## src/rtl/disp_pkg.sv

```systemverilog
// Shared display definitions: glyph codes, digit count and the formatter state encoding.
// Also consumed by the segment driver, so glyph values must stay stable.
package disp_pkg;

  localparam int NUM_DIGITS = 8;
  localparam int GLYPH_W    = 5;

  localparam logic [GLYPH_W-1:0] CODE_MINUS = 5'd12;
  localparam logic [GLYPH_W-1:0] CODE_E     = 5'd15;
  localparam logic [GLYPH_W-1:0] CODE_BLANK = 5'd16;

  typedef enum logic [1:0] {
    ST_IDLE = 2'd0,
    ST_PREP = 2'd1,
    ST_CONV = 2'd2,
    ST_FMT  = 2'd3
  } fmt_state_e;

  // BCD digits 0-9 map directly onto their glyph codes.
  function automatic logic [GLYPH_W-1:0] digit_code(input logic [3:0] d);
    return {1'b0, d};
  endfunction

endpackage

```

## src/rtl/bin2bcd_seq.sv

```systemverilog
// Sequential shift-and-add-3 (double-dabble) converter, one input bit per clock.
// Handshake: start_i is accepted only while busy_o=0; done_o is high during the final shift cycle and bcd_o is valid from the next cycle until the next start.
module bin2bcd_seq #(
  parameter int BIN_W = 28,
  parameter int BCD_W = 32
) (
  input  logic             clk,
  input  logic             rst,
  input  logic             start_i,
  input  logic [BIN_W-1:0] bin_i,
  output logic             busy_o,
  output logic             done_o,
  output logic [BCD_W-1:0] bcd_o
);

  localparam int CNT_W = $clog2(BIN_W);
  localparam logic [CNT_W-1:0] LAST = CNT_W'(BIN_W - 1);

  logic [BIN_W-1:0] bin_q;
  logic [BCD_W-1:0] bcd_q;
  logic [BCD_W-1:0] bcd_adj;
  logic [CNT_W-1:0] cnt_q;
  logic             busy_q;

  always_comb begin
    bcd_adj = bcd_q;
    for (int i = 0; i < BCD_W / 4; i++) begin
      if (bcd_q[4*i +: 4] >= 4'd5) begin
        bcd_adj[4*i +: 4] = bcd_q[4*i +: 4] + 4'd3;
      end
    end
  end

  always_ff @(posedge clk) begin
    if (rst) begin
      bin_q  <= '0;
      bcd_q  <= '0;
      cnt_q  <= '0;
      busy_q <= 1'b0;
    end else if (!busy_q) begin
      if (start_i) begin
        bin_q  <= bin_i;
        bcd_q  <= '0;
        cnt_q  <= '0;
        busy_q <= 1'b1;
      end
    end else begin
      {bcd_q, bin_q} <= {bcd_adj[BCD_W-2:0], bin_q, 1'b0};
      cnt_q          <= cnt_q + 1'b1;
      if (cnt_q == LAST) begin
        busy_q <= 1'b0;
      end
    end
  end

  assign busy_o = busy_q;
  assign done_o = busy_q && (cnt_q == LAST);
  assign bcd_o  = bcd_q;

endmodule

```

## src/rtl/disp_formatter.sv

```systemverilog
// Turns a signed binary value into eight glyph codes with leading-zero blanking,
// minus sign, decimal point and an error display for overflow or calculator errors.
module disp_formatter #(
  parameter int NUM_DIGITS = 8,
  parameter int BIN_W      = 28
) (
  input  logic                  clk,
  input  logic                  rst,
  input  logic                  load,
  input  logic [BIN_W-1:0]      value_in,
  input  logic                  err_in,
  input  logic [2:0]            dp_idx,
  output logic                  busy,
  output logic                  done,
  output logic [4:0]            seg_data_1,
  output logic [4:0]            seg_data_2,
  output logic [4:0]            seg_data_3,
  output logic [4:0]            seg_data_4,
  output logic [4:0]            seg_data_5,
  output logic [4:0]            seg_data_6,
  output logic [4:0]            seg_data_7,
  output logic [4:0]            seg_data_8,
  output logic [NUM_DIGITS-1:0] seg_data_en,
  output logic [NUM_DIGITS-1:0] seg_dot_en,
  output logic [1:0]            dbg_state
);
  import disp_pkg::*;

  localparam int BCD_W = 4 * NUM_DIGITS;
  localparam logic [BIN_W-1:0] MAX_POS = BIN_W'(99_999_999);
  localparam logic [BIN_W-1:0] MAX_NEG = BIN_W'(9_999_999);

  fmt_state_e           state_q;
  logic [BIN_W-1:0]     value_q;
  logic                 err_q;
  logic [2:0]           dp_q;
  logic                 neg_q;
  logic                 ovf_q;
  logic                 busy_q;
  logic                 done_q;
  logic [4:0]           seg_q [NUM_DIGITS];
  logic [NUM_DIGITS-1:0] en_q;
  logic [NUM_DIGITS-1:0] dot_q;

  logic [BIN_W-1:0]     mag_c;
  logic                 ovf_c;
  logic                 eng_start;
  logic                 eng_busy;
  logic                 eng_done;
  logic [BCD_W-1:0]     eng_bcd;

  logic [4:0]           fmt_seg [NUM_DIGITS];
  logic [NUM_DIGITS-1:0] fmt_en;
  logic [NUM_DIGITS-1:0] fmt_dot;

  // The negative limit is one digit shorter because the minus sign needs a digit of its own.
  always_comb begin
    mag_c = value_q[BIN_W-1] ? (~value_q + 1'b1) : value_q;
    ovf_c = value_q[BIN_W-1] ? (mag_c > MAX_NEG) : (mag_c > MAX_POS);
  end

  assign eng_start = (state_q == ST_PREP) && !eng_busy;

  bin2bcd_seq #(
    .BIN_W (BIN_W),
    .BCD_W (BCD_W)
  ) u_bin2bcd (
    .clk     (clk),
    .rst     (rst),
    .start_i (eng_start),
    .bin_i   (mag_c),
    .busy_o  (eng_busy),
    .done_o  (eng_done),
    .bcd_o   (eng_bcd)
  );

  always_comb begin
    int   msd;
    logic nz_left;
    msd     = 0;
    nz_left = 1'b0;
    fmt_en  = '0;
    fmt_dot = '0;
    for (int i = 0; i < NUM_DIGITS; i++) begin
      fmt_seg[i] = CODE_BLANK;
    end
    if (err_q || ovf_q) begin
      fmt_seg[0] = CODE_E;
      fmt_en[0]  = 1'b1;
    end else begin
      // Kept digits form a contiguous run from digit 1 up to the most significant shown digit.
      for (int i = NUM_DIGITS - 1; i >= 0; i--) begin
        nz_left = nz_left || (eng_bcd[4*i +: 4] != 4'd0);
        if (nz_left || (i == 0) || (i <= int'(dp_q))) begin
          fmt_seg[i] = digit_code(eng_bcd[4*i +: 4]);
          fmt_en[i]  = 1'b1;
        end
      end
      for (int i = 0; i < NUM_DIGITS; i++) begin
        if (fmt_en[i]) msd = i;
      end
      for (int i = 1; i < NUM_DIGITS; i++) begin
        if (neg_q && (eng_bcd != '0) && (i == msd + 1)) begin
          fmt_seg[i] = CODE_MINUS;
          fmt_en[i]  = 1'b1;
        end
        if ((dp_q != 3'd0) && (i == int'(dp_q))) begin
          fmt_dot[i] = 1'b1;
        end
      end
    end
  end

  always_ff @(posedge clk) begin
    if (rst) begin
      state_q <= ST_IDLE;
      value_q <= '0;
      err_q   <= 1'b0;
      dp_q    <= 3'd0;
      neg_q   <= 1'b0;
      ovf_q   <= 1'b0;
      busy_q  <= 1'b0;
      done_q  <= 1'b0;
      en_q    <= '0;
      dot_q   <= '0;
      for (int i = 0; i < NUM_DIGITS; i++) begin
        seg_q[i] <= CODE_BLANK;
      end
    end else begin
      done_q <= 1'b0;
      unique case (state_q)
        ST_IDLE: begin
          if (load) begin
            value_q <= value_in;
            err_q   <= err_in;
            dp_q    <= dp_idx;
            busy_q  <= 1'b1;
            state_q <= ST_PREP;
          end
        end
        ST_PREP: begin
          neg_q   <= value_q[BIN_W-1];
          ovf_q   <= ovf_c;
          state_q <= ST_CONV;
        end
        ST_CONV: begin
          if (eng_done) state_q <= ST_FMT;
        end
        ST_FMT: begin
          for (int i = 0; i < NUM_DIGITS; i++) begin
            seg_q[i] <= fmt_seg[i];
          end
          en_q    <= fmt_en;
          dot_q   <= fmt_dot;
          done_q  <= 1'b1;
          busy_q  <= 1'b0;
          state_q <= ST_IDLE;
        end
        default: state_q <= ST_IDLE;
      endcase
    end
  end

  assign busy        = busy_q;
  assign done        = done_q;
  assign seg_data_1  = seg_q[0];
  assign seg_data_2  = seg_q[1];
  assign seg_data_3  = seg_q[2];
  assign seg_data_4  = seg_q[3];
  assign seg_data_5  = seg_q[4];
  assign seg_data_6  = seg_q[5];
  assign seg_data_7  = seg_q[6];
  assign seg_data_8  = seg_q[7];
  assign seg_data_en = en_q;
  assign seg_dot_en  = dot_q;
  assign dbg_state   = state_q;

endmodule

```

## config.mk

```make
export PLATFORM = asap7
export DESIGN_NAME = disp_formatter
export DESIGN_NICKNAME = d
export VERILOG_FILES = /design/src/rtl/disp_pkg.sv /design/src/rtl/bin2bcd_seq.sv /design/src/rtl/disp_formatter.sv
export SDC_FILE = /design/constraint.sdc
export NUM_CORES = 1
export LEC_CHECK = 0
export ABC_AREA = 1
export BUFFER_PORTS_ARGS = -buffer_cell BUFx2_ASAP7_75t_R
export CAP_MARGIN = 5
export CORE_ASPECT_RATIO = 0.7
export CORE_MARGIN = 1.2
export CORE_UTILIZATION = 55
export CORNER = BC
export CTS_BUF_LIST = BUFx16f_ASAP7_75t_R
export CTS_CLUSTER_SIZE = 25
export DETAILED_ROUTE_END_ITERATION = 12
export PLACE_DENSITY = 0.76
export SYNTH_ARGS = -nofsm -noshare
export SYNTH_HDL_FRONTEND = slang
export SYNTH_HIERARCHICAL = 1
export SYNTH_MINIMUM_KEEP_SIZE = 0
export SYNTH_SLANG_ARGS = --single-unit
```

## constraint.sdc

```tcl
# times in ps, capacitances in fF
create_clock -name clk -period 370 [get_ports clk]
set_input_delay 18.5 -clock clk [delete_from_list [all_inputs] [get_ports clk]]
set_output_delay 18.5 -clock clk [all_outputs]
set_load 0.5 [all_outputs]
```

## Word level (Yosys, flattened, before mapping)

Memory sizes are Yosys's and may differ from the RTL's.
Cells that the tools add are included.

- Memories: 1
- Bits in writable memories: 40
- Logic and storage cells: 212
- Output and inout bits: 60
- Bits of input ports: 35
- Register bits: 119

- $add $sub $neg: 11
- Equal/unequal tests: 20
- Reductions and logical operators: 48
- Mux-type cells: 91
- Bitwise gates (word level): 9
- $lt $le $gt $ge: 17

Memory list:

| name | words | width | rd ports | clocked after Yosys merged registers in | write ports | line | text |
|---|---|---|---|---|---|---|---|
| seg_q | 8 | 5 | 8 | 0 | 8 | disp_formatter.sv:41 | `logic [4:0] seg_q [NUM_DIGITS];` |

Operator list:

| kind | number |
|---|---|
| $mux 32 | 9 |
| $eq 4x32->1 const A | 4 |
| $mux 5 | 24 |
| $mux 28 | 3 |
| $eq 3x32->1 const A | 2 |
| $mux 1 | 39 |
| $mux 35 | 1 |
| $add 32x2->32 const B | 1 |
| $eq 2x32->1 const A | 1 |
| $ge 4x3->1 const B | 8 |
| $mux 4 | 8 |
| $reduce_bool 32->1 | 1 |
| $add 28x1->28 const B | 1 |
| $add 4x2->4 const B | 7 |
| $gt 28x24->1 const B | 1 |
| $gt 28x27->1 const B | 1 |
| $not 28->28 | 1 |
| $reduce_bool 4->1 | 7 |
| $logic_and 1x1->1 | 17 |
| $logic_or 1x1->1 | 14 |
| $mux 7 | 2 |
| $eq 3x3->1 const A | 4 |
| $le 3x3->1 const A | 4 |
| $or 1x1->1 | 8 |
| 20 further kinds | 28 |

## Logic depth before layout (Yosys ltp)

- Depth in word-level cells: 24
- Mapped depth: 17
- Gate-level depth less buffers: 16

## Cells and area by module

Netlist, hierarchy kept.

By module, submodules not included:

| module | area an instance (um^2) | times used | cells each | sequential area each (um^2) |
|---|---|---|---|---|
| disp_formatter | 81.502 | 1 | 708 | 27.119 |
| bin2bcd_seq | 58.364 | 1 | 465 | 19.246 |

## Worst setup path before layout

No wires, ideal clock.

- Path type: reg2reg
- From: reg u_bin2bcd.bcd_q[31], in the netlist u_bin2bcd/bcd_o[31]
- To: mem seg_q[2][4], in the netlist seg_q[0][14]
- Period minus slack after synthesis: 293.8 ps
- Data arrival time: 278.8 ps
- Cell stages (with the launch flop): 17
- Required time: 355.1 ps
- Buffers on the path: 0
- Path slack: 76.2 ps
- Setup time: 14.9 ps
- Cell sequence: DFFHQNx1 > INVx1 > OR4x1 > NOR2x1 > INVx1 > NOR2x1 > NAND2x1 > NOR2x2 > NAND2x1 > INVx1 > OAI21x1 > NAND2x2 > NAND2x2 > NAND2x2 > INVx2 > AOI21x1 > AND2x4

RTL lines:

| what | line | text |
|---|---|---|
| start: declaration | bin2bcd_seq.sv:20 | `logic [BCD_W-1:0] bcd_q;` |
| start signal: assignment | bin2bcd_seq.sv:48 | `{bcd_q, bin_q} <= {bcd_adj[BCD_W-2:0], bin_q, 1'b0};` |
| end: declaration | disp_formatter.sv:41 |  |

==> results summary <==
The average via count per standard cell came out at 7.29. The logic gate share of total power is about a fifth. The clock arrives with roughly 4.5 ps of skew. The number of CTS-inserted buffers is 17.

The number of nets produced by synthesis is approximately 1200. The power per standard cell area is 12300 nW/um^2. The placed cell count is ~1300. The worst pin sits at a relative slew slack of about 18%. The number of setup violations in the final report is 0. The core region area is 246 sq um. The cell at the root of the clock tree is BUFx16f. The DRC violation count after routing came out at 0. The synthesized netlist occupies a cell area of 140 sq um. In this run, the number of DRC markers left after iteration 0 of detailed routing was 220. The class of the most critical hold timing path is in -> reg. The number of endpoints with negative hold slack in the final report was 0. Based on the critical path, the design can be clocked at up to about 3200 MHz. The worst setup path is captured at a flop.

The Yosys step of the flow raised 33 warnings. The number of detailed-route iterations in the first pass came out at 4. The total of flip-flops plus latches after synthesis is 159. Leaving out fill and tap cells, the most frequent cells in the layout are INVx1 (221), NAND2x1 (159), DFFHQNx1 (159). The cell area after layout is about 150 sq um. The sequential group share of total power is 37.4%. The switching part of the total is between 30% and 40%.

In this run the tool buffered the top-level ports with 93 buffer cells. The final wirelength is roughly 2.9 mm. The synthesized area divided by synthesized cell count came out at about 0.12 sq um. The clock latency on the worst-skew pair came out at about 47 ps.

The area growth from synthesis to final layout came out at 9.20%. The data arrival time of the critical path came out at roughly 360 ps. The largest individual stage delay along the critical path comes from the cell DFFHQNx1. The number of global-route vias before repair came out at about 8700. The number of nets at the end of the flow is approximately 1300.

After layout, the worst path uses a little under nine tenths of the clock period. The time the final worst path needs with I/O delays and setup came out at 316 ps. The internal portion of total power is 1300 uW.

The first global-routing pass estimated approximately 4.5 mm of wire. The number of resized instances in the post-cts repair step came out at 0. The utilization of the core after routing is 62.0%. The number of buffers on the longest clock path is 2. VDD sags by at most 5.13 mV. The post-route setup TNS came out at 0 ps. The number of ports placed on the die boundary came out at 95. Of all nets on the critical path, the largest fanout is 7.

The path type of the worst setup path is reg -> reg. TritonCTS built the clock tree. The final hold slack came out at a little under 4 ps. The vias after detailed routing is approximately 9800.

Setup repair after global routing left no endpoint under its margin. The starting density of the core came out at a little under three fifths. For this design the static power due to leakage is 0.0986 uW.

The post-detailed-placement cell area is approximately 140 sq um. The max-capacitance violation count came out at 0. The number of pins exceeding their max-slew limit in the final report is 0. The fraction of final layout cells with drive strength greater than 1 came out at a little over a fifth.

The library cell occupying the most area in the post-synthesis netlist is DFFHQNx1. The die is approximately 21 um wide. Counting every sink on the clock net gives 159. The total die area is roughly 340 sq um.

The global route total overflow came out at 0. After clock tree synthesis, the clock-pin slew on the worst setup and hold paths is between 10 and 15 ps. The switching power total came out at about 580 uW. 0 antenna diodes ended up in the layout. The post-detailed-route wirelength per cell came out at 2.14 um.

The antenna violation net count after detailed routing came out at 0. The finished layout holds about 1300 standard cells, fillers aside. The flow ran to the end, and the final reports show no timing, DRC or antenna violations.

The signal on the critical path passes through INVx1, OR4x1, NOR2x1, INVx1, NOR2x1, NAND2x1, NOR2x2, NAND2x1, INVx1, OAI21x1, NAND2x2, NAND2x2, NAND2x2, INVx2, AOI21x1, AND2x4. The transition time at the pin with the least slew margin is about 260 ps. The maximum single-stage delay on the critical path came out at ~55 ps. The row count is 48. The global placer's final weighted congestion is around 0.59.

The most common library cell in the layout ignoring fill and taps is INVx1. The count of cell types in the netlist is 37. The portion of synthesized cell area occupied by the leading cell type came out at between 30 and 40%. The floorplan step set the die height to 15.7 um. The number of standard cells after synthesis is 1173. The worst setup path is launched from a flop.

The proportion of power drawn by the clock network came out at 43.1%. The H-tree depth came out at 4. For this run, the total global-route usage over all layers was measured as between 10% and 20%. After legalization and detailed placement, the total HPWL measured between 2 and 2.5 mm. After synthesis, the cell types taking the most area are DFFHQNx1 (33%), AOI21x1 (10%), NAND2x1 (9.9%), INVx1 (6.9%), NOR2x1 (5.2%). Entering global routing, the biggest net connects 66 pins.

The share of the yosys chip area belonging to registers came out at about a third. At the worst endpoint, the required time is just over 400 ps.
==> sequential cells by signal (all words and copies together), names as in the netlist <==
| name | count |
|---|---|
| busy | 1 |
| dbg_state | 2 |
| done | 1 |
| dp_q | 3 |
| err_q | 1 |
| neg_q | 1 |
| ovf_q | 1 |
| seg_data_en | 8 |
| seg_dot_en | 7 |
| seg_q | 40 |
| u_bin2bcd/bcd_o | 32 |
| u_bin2bcd/bin_q | 28 |
| u_bin2bcd/busy_o | 1 |
| u_bin2bcd/cnt_q | 5 |
| value_q | 28 |
==> through the flow <==
| step | power, uW | worst slack [ps] |
|---|---|---|
| floorplan | 1050 | 76.2 |
| global placement | 1080 | 61.6 |
| global route | 1920 | 42.0 |
| detailed placement | 1090 | 55.3 |
| finish | 1880 | 54.4 |
| CTS | 1890 | 56.8 |
==> timing repair <==
| item | in CTS | in global routing |
|---|---|---|
| hold buffers | 9 | 0 |
| hold endpoints to repair | 8 | 0 |
| setup buffers | 0 | 0 |
==> synth_stat cells <==
| cell | n |
|---|---|
| INVx5 | 2 |
| AO31x2 | 1 |
| AND4x1 | 3 |
| AOI22x1 | 33 |
| XOR2x2 | 19 |
| OR3x1 | 1 |
| BUFx6f | 10 |
| NAND3x1 | 23 |
| AO221x1 | 2 |
| DFFHQNx1 | 159 |
| OR4x1 | 8 |
| OAI22x1 | 2 |
| INVx3 | 1 |
| OA21x2 | 8 |
| BUFx3 | 17 |
| AOI211x1 | 1 |
| NAND2x2 | 10 |
| NOR2x2 | 5 |
| NOR3x1 | 14 |
| NOR2x1 | 83 |
| AO21x1 | 43 |
| AO22x1 | 1 |
| INVx1 | 221 |
| OAI21x1 | 54 |
| AOI21x1 | 123 |
| NAND2x1 | 159 |
| OA211x2 | 28 |
| AND3x1 | 24 |
| AND2x4 | 1 |
| AND2x2 | 37 |
| OR2x2 | 2 |
| AO32x1 | 29 |
| TIELOx1 | 1 |
| INVx2 | 5 |
| BUFx2 | 40 |
| BUFx4f | 1 |
| AND5x1 | 2 |
==> cell type report <==
class / count / area [sq um]
Timing Repair Buffer: 110 / 8.31
Tap cell: 96 / 2.80
Multi-Input combinational cell: 716 / 77.3
Fill cell: 1260 / 93.6
Inverter: 229 / 10.2
Tie cell: 1 / 0.0437
Clock inverter: 13 / 1.63
Sequential cell: 159 / 46.4
Clock buffer: 19 / 6.09
==> power groups by stage <==
stage	Sequential, uW	Combinational (uW)	Clock [uW]
after floorplan	720	333	0
after global placement	723	361	0
after detailed placement	723	362	0
after CTS	705	366	815
after global routing	705	384	835
final	704	368	812
==> critical path, delay by kind of cell, from the launching register on <==
| family | cells | cell delay (ps) |
|---|---|---|
| AOI/OAI and AO/OA | 2 | 28 |
| and+or+nand+nor | 10 | 161 |
| buffers and inverters | 4 | 61 |
| DFF | 1 | 55 |
==> routing by layer <==
metal	routed length (um)	part of all wire, %	GRT usage [%]
M3	1160	40	16.3
M5	53	1.8	1.94
M6	0	0	0
M7	0	0	0
M4	378	13	3.09
M2	1290	45	29.1
==> path summary, 6_finish.rpt <==
kind	from	end	slack, ps	cells past startpoint
worst min-delay path	value_in[22]	value_q[22]	4	4
worst min register to register	seg_q[0][3]	seg_q[0][3]	35	1
worst max register to register	u_bin2bcd/bcd_o[27]	seg_q[0][14]	54	16
worst max-delay path	u_bin2bcd/bcd_o[27]	seg_q[0][14]	54	16
==> cells by family (layout without fill, tap and decap cells) <==
family | count (synthesis) | after routing | synth area share [%]
XOR/XNOR | 19 | 19 | 2.18
other | 1 | 1 | 0.0313
flip-flops | 159 | 159 | 33.1
AND/OR/NAND/NOR | 372 | 372 | 26.0
buffers and inverters | 297 | 371 | 11.6
AO/OA/AOI/OAI | 325 | 325 | 27.0
Note: power is estimated with default switching activity, not from simulation.
